<file path="src/rtl/syn_pc_unit_pkg.sv">
// Shared definitions for the program-counter stage: FSM encoding and default reset PC.
package syn_pc_unit_pkg;

  typedef enum logic {
    PC_ST_RUN  = 1'b0,
    PC_ST_HALT = 1'b1
  } pc_state_e;

  localparam logic [31:0] PC_RESET_DEF = 32'h0000_0000;
  localparam logic [31:0] PC_STEP      = 32'd4;

endpackage

</file>
<file path="src/rtl/syn_pc_unit_stat_counter.sv">
// Wrap-around event counter with synchronous active-low clear.
module syn_stat_counter #(
  parameter int W = 32
) (
  input  logic         clk,
  input  logic         rst_n,
  input  logic         inc,
  output logic [W-1:0] cnt
);

  logic [W-1:0] cnt_d;
  logic [W-1:0] cnt_q;

  // next count: +1 on inc, natural modulo-2^W wrap
  always_comb begin
    cnt_d = cnt_q;
    if (inc) begin
      cnt_d = cnt_q + {{(W-1){1'b0}}, 1'b1};
    end else begin
      cnt_d = cnt_q;
    end
  end

  // count register
  always_ff @(posedge clk) begin
    if (!rst_n) begin
      cnt_q <= {W{1'b0}};
    end else begin
      cnt_q <= cnt_d;
    end
  end

  assign cnt = cnt_q;

endmodule

</file>
<file path="src/rtl/syn_pc_unit.sv">
// Program-counter stage: registers the aligned next PC, exports pc/pc+4,
// runs the RUN/HALTED control and keeps instruction/branch/jump statistics.
module syn_pc_unit
  import syn_pc_unit_pkg::*;
#(
  parameter logic [31:0] RESET_PC = PC_RESET_DEF,
  parameter int          CNT_W    = 32
) (
  input  logic             clk,
  input  logic             rst_n,
  input  logic             en,
  input  logic [31:0]      pc_new,
  input  logic             branched,
  input  logic             is_jump,
  input  logic             halt,
  input  logic             resume,
  output logic [31:0]      pc,
  output logic [31:0]      pc_4,
  output logic             halted,
  output logic [CNT_W-1:0] cnt_instr,
  output logic [CNT_W-1:0] cnt_branch,
  output logic [CNT_W-1:0] cnt_jump
);

  pc_state_e   state_d;
  pc_state_e   state_q;
  logic [31:0] pc_d;
  logic [31:0] pc_q;
  logic        step_run_s;
  logic [2:0]  inc_s;
  logic        unused_pc_low_s;

  assign unused_pc_low_s = ^pc_new[1:0];
  assign pc_4            = pc_q + PC_STEP;
  assign step_run_s      = en & (state_q == PC_ST_RUN);
  assign inc_s           = {3{step_run_s}} & {1'b1, branched, is_jump};

  // next-state and next-pc; halt takes priority, resume only matters in HALTED
  always_comb begin
    state_d = state_q;
    pc_d    = pc_q;
    if (en) begin
      case (state_q)
        PC_ST_RUN: begin
          if (halt) begin
            state_d = PC_ST_HALT;
          end else begin
            pc_d = {pc_new[31:2], 2'b00};
          end
        end
        PC_ST_HALT: begin
          if (resume) begin
            pc_d    = pc_4;
            state_d = PC_ST_RUN;
          end else begin
            state_d = PC_ST_HALT;
          end
        end
        default: begin
          state_d = PC_ST_RUN;
        end
      endcase
    end else begin
      state_d = state_q;
      pc_d    = pc_q;
    end
  end

  // pc and FSM state registers
  always_ff @(posedge clk) begin
    if (!rst_n) begin
      state_q <= PC_ST_RUN;
      pc_q    <= RESET_PC;
    end else begin
      state_q <= state_d;
      pc_q    <= pc_d;
    end
  end

  assign pc     = pc_q;
  assign halted = (state_q == PC_ST_HALT);

  syn_stat_counter #(.W(CNT_W)) u_cnt_instr (
    .clk   (clk),
    .rst_n (rst_n),
    .inc   (inc_s[2]),
    .cnt   (cnt_instr)
  );

  syn_stat_counter #(.W(CNT_W)) u_cnt_branch (
    .clk   (clk),
    .rst_n (rst_n),
    .inc   (inc_s[1]),
    .cnt   (cnt_branch)
  );

  syn_stat_counter #(.W(CNT_W)) u_cnt_jump (
    .clk   (clk),
    .rst_n (rst_n),
    .inc   (inc_s[0]),
    .cnt   (cnt_jump)
  );

endmodule

</file>
<file path="config.mk">
export PLATFORM = asap7
export DESIGN_NAME = syn_pc_unit
export DESIGN_NICKNAME = d
export VERILOG_FILES = /design/src/rtl/syn_pc_unit_pkg.sv /design/src/rtl/syn_pc_unit_stat_counter.sv /design/src/rtl/syn_pc_unit.sv
export SDC_FILE = /design/constraint.sdc
export NUM_CORES = 1
export LEC_CHECK = 0
export BUFFER_PORTS_ARGS = -buffer_cell BUFx2_ASAP7_75t_R
export CORE_AREA = 1 1 15.1 15.3
export CORNER = TC
export CTS_CLUSTER_SIZE = 40
export DETAILED_ROUTE_END_ITERATION = 7
export DIE_AREA = 0 0 16.1 16.3
export MAX_ROUTING_LAYER = M5
export PLACE_DENSITY = 0.84
export SYNTH_ARGS = -nofsm -noshare
export SYNTH_HDL_FRONTEND = slang
export SYNTH_SLANG_ARGS = --single-unit
</file>
<file path="constraint.sdc">
# times in ps, capacitances in fF
create_clock -name clk -period 880 [get_ports clk]
set_clock_uncertainty 5 [all_clocks]
set_input_delay 44 -clock clk [delete_from_list [all_inputs] [get_ports clk]]
set_output_delay 44 -clock clk [all_outputs]
set_load 3 [all_outputs]
</file>
==> results of run 1 <==
## final cells by class
class	instances	area, µm²
Tap cell	104	3.03
Multi-Input combinational cell	493	52.9
Clock buffer	23	5.53
Clock inverter	9	1.33
Tie cell	4	0.175
Fill cell	995	76.2
Sequential cell	127	37.0
Timing Repair Buffer	209	15.3
Inverter	130	5.69
## worst min-delay path, delay by kind of cell
kind	cells	cell delay (ps)
simple gates	1	15
buf+inv	1	13
compound gates	1	21
## how the worst max path moves through the flow
stage,startpoint,endpoint,slack [ps],cells after the start
finish,pc[2],pc_4[30],405,6
floorplan,pc[2],pc_4[28],527,6
global placement,halted,u_cnt_branch.cnt[23],462,7
CTS,pc[2],pc_4[30],404,6
global route,pc[2],pc_4[30],388,6
detailed placement,halted,u_cnt_branch.cnt[23],461,7
## cell families (layout without fill, tap and decap cells)
logic type                Yosys count  in the layout  synth area share [%]
AOI/OAI and AO/OA                 102            102                  11.2
and+or+nand+nor                   313            313                  29.5
DFF                               127            127                  37.5
xor gates and xnor gates           78             78                  12.8
buffers and inverters             171            371                  9.03
other                               1              4                0.0442
## Yosys cell counts, types with 18 or more instances
cell / instances / area (µm²)
INVx1: 130 / 5.69
DFFHQNx1: 127 / 37.0
AND2x2: 75 / 6.56
XNOR2x2: 70 / 11.2
OR3x1: 63 / 5.51
AND3x1: 45 / 3.94
OR4x1: 45 / 4.59
BUFx2: 32 / 2.33
AO21x1: 28 / 2.45
NAND2x1: 22 / 1.92
OAI21x1: 21 / 2.45
OR2x2: 19 / 1.66
OR5x1: 18 / 2.10
## state kept, by name (all words and copies together) (netlist names)
name,count
pc,30
u_cnt_instr.cnt,32
u_cnt_branch.cnt,32
u_cnt_jump.cnt,32
halted,1
## per-stage QoR
stage	power, mW	setup slack [ps]	instance area, µm²
floorplan	0.217	527	99.0
global placement	0.228	462	113
detailed placement	0.228	461	113
CTS	0.446	404	121
global route	0.454	388	121
finish	0.444	405	121
## routing by layer
layer / up-vias / track usage, % / wire length, µm / share of wire, %
M2: 3887 / 21.4 / 793 / 38
M7: - / - / 0 / 0
M4: 106 / 5.19 / 264 / 13
M3: 525 / 17.3 / 925 / 45
M1: 2998 / - / - / -
M6: 0 / - / 0 / 0
M5: 0 / 3.08 / 79 / 3.8
## where the power goes
group          internal (mW)  switching (mW)
sequential             0.176         0.00433
combinational         0.0198          0.0227
clock                  0.140          0.0802
total                  0.336           0.107
==> impl_metrics.toml, run 1 <==
[pwr]
power_leakage_nw = 125
power_density_nw_per_um2 = 3670
vdd_drop_max_uv = 1370

[yosys]
synth_area_um2 = 98.9
syn-mean-instance-area_um2 = 0.125
synth_cells = 792
synth-seq-cells = 127
ys.flop_type = "DFFHQNx1"
ys_seq_area_share_pct = 37.5
ys_warn_count = 1
yosysUniqueCellTypes = 36
async_reset_ff_share_pct = 0

[grt]
grt_overflow = 0
grt_pass1_wl_mm = 3.30
first_global_vias = 7066
grt_max_degree = 70
grt.total_usage_pct = 12.4

[hold_path]
hold_class = "in -> reg"
min_path_cells = 3
min_from = "pc_new[19]"
hold_path_end = "pc[19]"

[worst_setup_path]
reg2reg_from = "halted"
cp_data_required_time_ps = 831
rr_worst_depth = 7
path_cells = "OR5x2, OR3x1, OR2x4, NOR2x1, XNOR2x2, BUFx2"
worstSetupStartpointType = "flip-flop"
cp_max_fo = 8
r2r_end = "u_cnt_branch.cnt[23]"
crit_arrival_ps = 426
crit_family = "simple AND/OR/NAND/NOR gates"
cp_slowest_cell = "DFFHQNx1"
path_class = "reg -> out"
max_stage_delay_ps = 74
timing.reg2reg.setup_slack_ps = 464
crit_buf_inv = 1
end_kind = "output pin"

[drt]
wl_per_cell_um = 1.88
drt-vias-per-instance = 6.84
drc = 0
vias = 7516
routed_wl_mm = 2.06
ant_nets = 0
drt-initial-drc-count = 198
first_pass_iters = 4

[sta]
max_slew_margin_pct = 43.7
worstMarginPinSlew_ps = 180
finalSetupViolCount = 0
max_freq_mhz = 2110
slew_viol_final = 0
fin_tns_setup_ps = 0
grt_setup_unrepaired = "false"
finalCritPeriodShare_pct = 54.0
hold_violations = 0
whs_ps = 6.08
fin_crit_ps = 475

[status]
outcome = "finished clean"

[layout]
final_common_cell = "BUFx2"
finalNonFillerCells = 1099
area_growth_syn_to_layout_pct = 22.3
drive_above_1_share_pct = 44.6
layout_common_cells = "BUFx2 (206), INVx1 (130), DFFHQNx1 (127), AND2x2 (75), XNOR2x2 (70)"
n_antenna_cell = 0
nNetsFinal = 1021
finish.utilization_pct = 61.3

[floorplan]
fp.dieW_um = 16.1
dieArea_um2 = 262
die_height_um = 16.3
core_area_um2 = 197
io_pins = 200
start_util_pct = 50.1
num_rows = 52

[clock_network]
path_clk_slew_ps = 16
clk_latency_ps = 84
cts_tree = "done"
clockRootBuffer = "BUFx4"
clockBufferDepth = 2
cts_hold_buf = 14
cts_setup_buffers = 0
cts_resized = 0
htree_levels = 4
cts_num_sinks = 127
cts_made_buffers = 17

[placed_design]
globalplace.congestion = 0.624
dp_hpwl_mm = 1.53
numPlacedInstances = 1053
numPortBuffers = 193

[run]
maxCapViolations = 0
Note: power is estimated with default switching activity, not from simulation.
==> run 2: changes to the inputs <==
- CORE_AREA: 1 1 15.1 15.3 -> 1 1 15.4 15.6
- DIE_AREA: 0 0 16.1 16.3 -> 0 0 16.4 16.6
- clock period: 880 -> 385 ps (I/O delays scaled with it)
==> run 2 against run 1 <==
The run now ends with negative setup slack unresolved. Global-route usage is 0.59 points higher. Utilization increased by 1.2 points. Flip-flop and latch count did not move. Routed wire length increased by 11%. Critical path depth did not move. Sequential power increased by 130%. Die area up 3.7%. Design area up 6.4%.
==> impl_metrics.toml, run 2 (synthesis gave the netlist of run 1 again) <==
[status]
outcome = "finished, violations left"
violations = "negative setup slack"

[floorplan]
fp.dieW_um = 16.4
io_pins = 200
dieArea_um2 = 272
die_height_um = 16.6
start_util_pct = 48.1
num_rows = 53
core_area_um2 = 206

[drt]
drt-initial-drc-count = 186
drt-vias-per-instance = 6.81
routed_wl_mm = 2.28
first_pass_iters = 4
wl_per_cell_um = 1.92
ant_nets = 0
drc = 0
vias = 8080

[pwr]
swShare_pct = 25.3
power_leakage_nw = 138
switchingPower_mw = 0.255
vdd_drop_max_uv = 3060
seq_power_share_pct = 40.9
p_int_mw = 0.751
pwr-share-comb_pct = 11.6
power_density_nw_per_um2 = 7820
power_frac_clock_pct = 47.5

[layout]
nNetsFinal = 1107
drive_above_1_share_pct = 49.8
fin_area_um2 = 129
layout_common_cells = "BUFx2 (236), INVx1 (129), DFFHQNx1 (127), AND2x2 (75), XNOR2x2 (70)"
area_growth_syn_to_layout_pct = 30.1
final_common_cell = "BUFx2"
n_antenna_cell = 0

[clock_network]
clk_latency_ps = 86
htree_levels = 4
cts_tree = "done"
cts_made_buffers = 17
cts_num_sinks = 127
clockRootBuffer = "BUFx4"
path_clk_slew_ps = 18
clockBufferDepth = 2

[worst_setup_path]
cp-endpoint = "pc_4[31]"
reg2reg_from = "u_cnt_branch.cnt[3]"
cp_slowest_cell = "OR5x2"
crit_arrival_ps = 363
cp_data_required_time_ps = 361
worstSetupStartpoint = "pc[2]"
r2r_end = "u_cnt_branch.cnt[20]"
path_cells = "OR5x2, OR3x2, OR2x6, OR3x1, XNOR2x2, BUFx6f"
max_stage_delay_ps = 64
end_kind = "output pin"
path_class = "reg -> out"
rr_worst_depth = 7
cp_max_fo = 4
worstSetupStartpointType = "flip-flop"
timing.reg2reg.setup_slack_ps = 30

[sta]
fin_tns_setup_ps = -5.41
fin_ws_ps = -2.71
finalCritPeriodShare_pct = 101
slew_viol_final = 0
hold_violations = 0
max_slew_margin_pct = 43.7
max_freq_mhz = 2580
finalSetupViolCount = 3
grt_setup_unrepaired = "true"
fin_crit_ps = 388
worstMarginPinSlew_ps = 180

[hold_path]
hold_class = "in -> reg"

[placed_design]
numPortBuffers = 193
pre_cts_ws_ps = 31.0
globalplace.congestion = 0.622
dp_hpwl_mm = 1.59
placed_area_um2 = 115

[grt]
grt_pass1_wl_mm = 3.58
grt.total_usage_pct = 13.0
first_global_vias = 7592
grt_max_degree = 69
grt_overflow = 0

[run]
maxCapViolations = 0
-- run 2: changes by cell type in the layout (fill, tap and decap cells not counted), sizes merged --
cell / delta
INV: +1
BUF: +85
-- run 2: power groups by stage --
stage,Sequential (mW),Combinational [mW],Clock [mW]
after floorplan,0.424,0.0709,0
after global placement,0.425,0.0975,0
after detailed placement,0.425,0.0979,0
after CTS,0.412,0.112,0.479
after global routing,0.411,0.121,0.494
final,0.411,0.117,0.477
-- run 2: metrics by stage --
step	utilization [%]	std cells	hold slack, ps	power (mW)
final	62.6	1187	4.84	1.01
after global routing	62.6	1187	1.69	1.03
after CTS	61.7	1176	1.40	1.00
after detailed placement	55.8	1074	57.6	0.523
after global placement	55.8	1074	56.3	0.522
after floorplan	-	795	38.1	0.495
-- run 2: per-layer routing --
| layer | GRT usage (%) | routed length [µm] |
|---|---|---|
| M2 | 21.3 | 814 |
| M3 | 19.4 | 1080 |
| M4 | 5.26 | 305 |
| M5 | 3.07 | 82 |
| M6 | - | 0 |
| M7 | - | 0 |
-- run 2: area by class of cell --
| cell class | instances | area [µm²] |
|---|---|---|
| tap | 106 | 3.09 |
| inverter | 130 | 5.70 |
| clock inverter | 10 | 1.43 |
| sequential | 127 | 37.0 |
| multi-input combinational | 493 | 53.3 |
| tie | 4 | 0.175 |
| timing repair buffer | 295 | 22.9 |
| fill | 967 | 76.9 |
| clock buffer | 22 | 5.00 |
-- run 2: repair_timing --
| action | CTS | global route |
|---|---|---|
| setup buffers | 16 | 10 |
| gates resized for setup | 10 | 21 |
| endpoints found under the setup margin | 17 | 15 |
| endpoints found under the hold margin | 33 | 1 |
| hold buffers | 54 | 1 |
| pin swaps | 13 | 12 |
-- run 2: worst min path at each step --
stage                     from      to  slack [ps]  depth (start not counted)
floorplan           pc_new[21]  pc[21]          38                          2
global placement    pc_new[25]  pc[25]          56                          3
detailed placement  pc_new[25]  pc[25]          58                          3
CTS                 pc_new[21]  pc[21]           1                          5
global route        pc_new[25]  pc[25]           2                          5
finish              pc_new[15]  pc[15]           5                          5
-- run 2: critical path: cells and delay by family (launching register included) --
family	cells	cell delay (ps)
buffers and inverters	1	18
DFF	1	54
and+or+nand+nor	4	175
xor gates and xnor gates	1	33
==> run 3: changes to the inputs <==
- CELL_PAD_IN_SITES_DETAIL_PLACEMENT: unset -> 0
- CELL_PAD_IN_SITES_GLOBAL_PLACEMENT: unset -> 1
- CORE_AREA: 1 1 15.4 15.6 -> 1 1 17.3 17.5
- DIE_AREA: 0 0 16.4 16.6 -> 0 0 18.3 18.5
- PLACE_DENSITY: 0.84 -> 0.85
- REMOVE_ABC_BUFFERS: unset -> 1
==> run 3 against run 2 <==
Clock power increased by 4.2%. Sequential power about the same. Worst setup slack got worse by 3.5 ps. Design area increased by 0.20%. Fmax decreased by 0.90%. Final cell count increased by 0.93%. First-iteration DRC count decreased by 48%. Critical path type unchanged. Count of clock-buffer cells in the layout increased by 3. Largest cell class unchanged. Flip-flop and latch count unchanged. Total power increased by 2.0%. Die area increased by 24%. The run still ends with negative setup slack unresolved. Highest routed layer unchanged.
==> impl_metrics.toml, run 3 (synthesis gave the netlist of run 1 again) <==
[worst_setup_path]
reg2reg_from = "halted"
timing.reg2reg.setup_slack_ps = 28
rr_worst_depth = 7
cp_data_required_time_ps = 361
path_cells = "OR4x2, OR5x1, OR2x6, OR3x1, AND2x2, BUFx6f"
cp-endpoint = "pc_4[28]"
crit_buf_inv = 1
cp.depth = 6
crit_arrival_ps = 367
end_kind = "output pin"
r2r_end = "u_cnt_instr.cnt[17]"
cp_max_fo = 4
max_stage_delay_ps = 62
cp_slowest_cell = "DFFHQNx1"
worstSetupStartpointType = "flip-flop"
crit_family = "simple AND/OR/NAND/NOR gates"
worstSetupStartpoint = "pc[15]"
path_class = "reg -> out"

[status]
outcome = "finished, violations left"
violations = "negative setup slack"

[sta]
finalCritPeriodShare_pct = 102
max_slew_margin_pct = 45.7
slew_viol_final = 0
whs_ps = 4.57
fin_crit_ps = 391
fin_ws_ps = -6.24
finalSetupViolCount = 3
max_freq_mhz = 2560
worstMarginPinSlew_ps = 174
hold_violations = 0
grt_setup_unrepaired = "true"

[clock_network]
path_clk_slew_ps = 17
cts_num_sinks = 127
clk_latency_ps = 85
clockBufferDepth = 2
htree_levels = 4
clockRootBuffer = "BUFx4"
cts_tree = "done"
cts_made_buffers = 17

[placed_design]
globalplace.congestion = 0.596
numPortBuffers = 193
dp_hpwl_mm = 1.63
numPlacedInstances = 1086
pre_cts_ws_ps = 21.4

[layout]
area_growth_syn_to_layout_pct = 30.4
n_antenna_cell = 0
layout_common_cells = "BUFx2 (234), INVx1 (130), DFFHQNx1 (127), AND2x2 (75), XNOR2x2 (70)"
final_common_cell = "BUFx2"
nNetsFinal = 1104
finalNonFillerCells = 1198
drive_above_1_share_pct = 49.5

[drt]
wl_per_cell_um = 1.87
drt-vias-per-instance = 6.50
ant_nets = 0
routed_wl_mm = 2.24
m2_length_um = 910
vias = 7783
drt-initial-drc-count = 96
wl_m4_um = 202
first_pass_iters = 4
wl_m3_mm = 1.04
drc = 0

[pwr]
vdd_drop_max_uv = 3210
power_density_nw_per_um2 = 7960
power_leakage_nw = 139
fin_total_pwr_mw = 1.03

[grt]
grt_pass1_wl_mm = 3.50
grt_max_degree = 86
first_global_vias = 7374
grt_overflow = 0
grt.total_usage_pct = 10.2

[floorplan]
dieArea_um2 = 339
start_util_pct = 37.5
io_pins = 200
num_rows = 60
core_area_um2 = 263
fp.dieW_um = 18.3
die_height_um = 18.5

[hold_path]
min_path_cells = 3
hold_class = "in -> reg"

[run]
maxCapViolations = 0
## run 3: changes by cell type in the layout (fill, tap and decap cells not counted), sizes merged
cell and delta:
CKINVDC -2, INV -1
## run 3: final cells by class
class,instances,area (µm²)
tie,4,0.175
clock buffer,25,5.67
timing repair buffer,292,22.9
sequential,127,37.0
tap,120,3.50
inverter,130,5.69
fill,1357,134
multi-input combinational,493,53.3
clock inverter,7,0.627
## run 3: worst min-delay path, delay by kind of cell
| kind | cells | cell delay [ps] |
|---|---|---|
| compound gates | 1 | 31 |
| buf+inv | 2 | 51 |
## run 3: how the worst min path moves through the flow
stage | from | end | slack, ps
2_1_floorplan | rst_n | u_cnt_branch.cnt[0] | 16
3_3_place_gp | pc_new[25] | pc[25] | 56
3_5_place_dp | pc_new[21] | pc[21] | 56
4_1_cts | pc_new[9] | pc[9] | 0.7
5_1_grt | pc_new[26] | pc[26] | 0.8
6_report | rst_n | pc[23] | 5
## run 3: repair_timing
item,4_1_cts,5_1_grt
pin swaps,18,17
hold endpoints to repair,47,1
resized for setup,27,8
setup buffers,15,8
setup endpoints to repair,17,16
hold buffers,56,1
## run 3: power by group
group	total, mW	switching (mW)	internal (mW)	leakage [nW]
sequential	0.411	0.00802	0.403	27.9
clock	0.497	0.178	0.319	9.35
combinational	0.117	0.0585	0.0587	101
total	1.03	0.245	0.781	139
## run 3: stage by stage
stage / utilization (%) / TNS (ps) / cell area (µm²)
6_report: 49.0 / -12.3 / 129
5_1_grt: 49.0 / -111 / 129
4_1_cts: 48.6 / -48.9 / 128
3_5_place_dp: 43.7 / 0 / 115
3_3_place_gp: 43.7 / 0 / 115
2_1_floorplan: - / -3164 / 95.7
## run 3: per-layer routing
| layer | vias up | GRT usage (%) | part of all wire [%] |
|---|---|---|---|
| M7 | - | - | 0 |
| M6 | 0 | - | 0 |
| M5 | 0 | 2.45 | 3.6 |
| M4 | 108 | 3.21 | 9.0 |
| M3 | 434 | 15.4 | 47 |
| M2 | 4077 | 17.4 | 41 |
| M1 | 3164 | - | - |
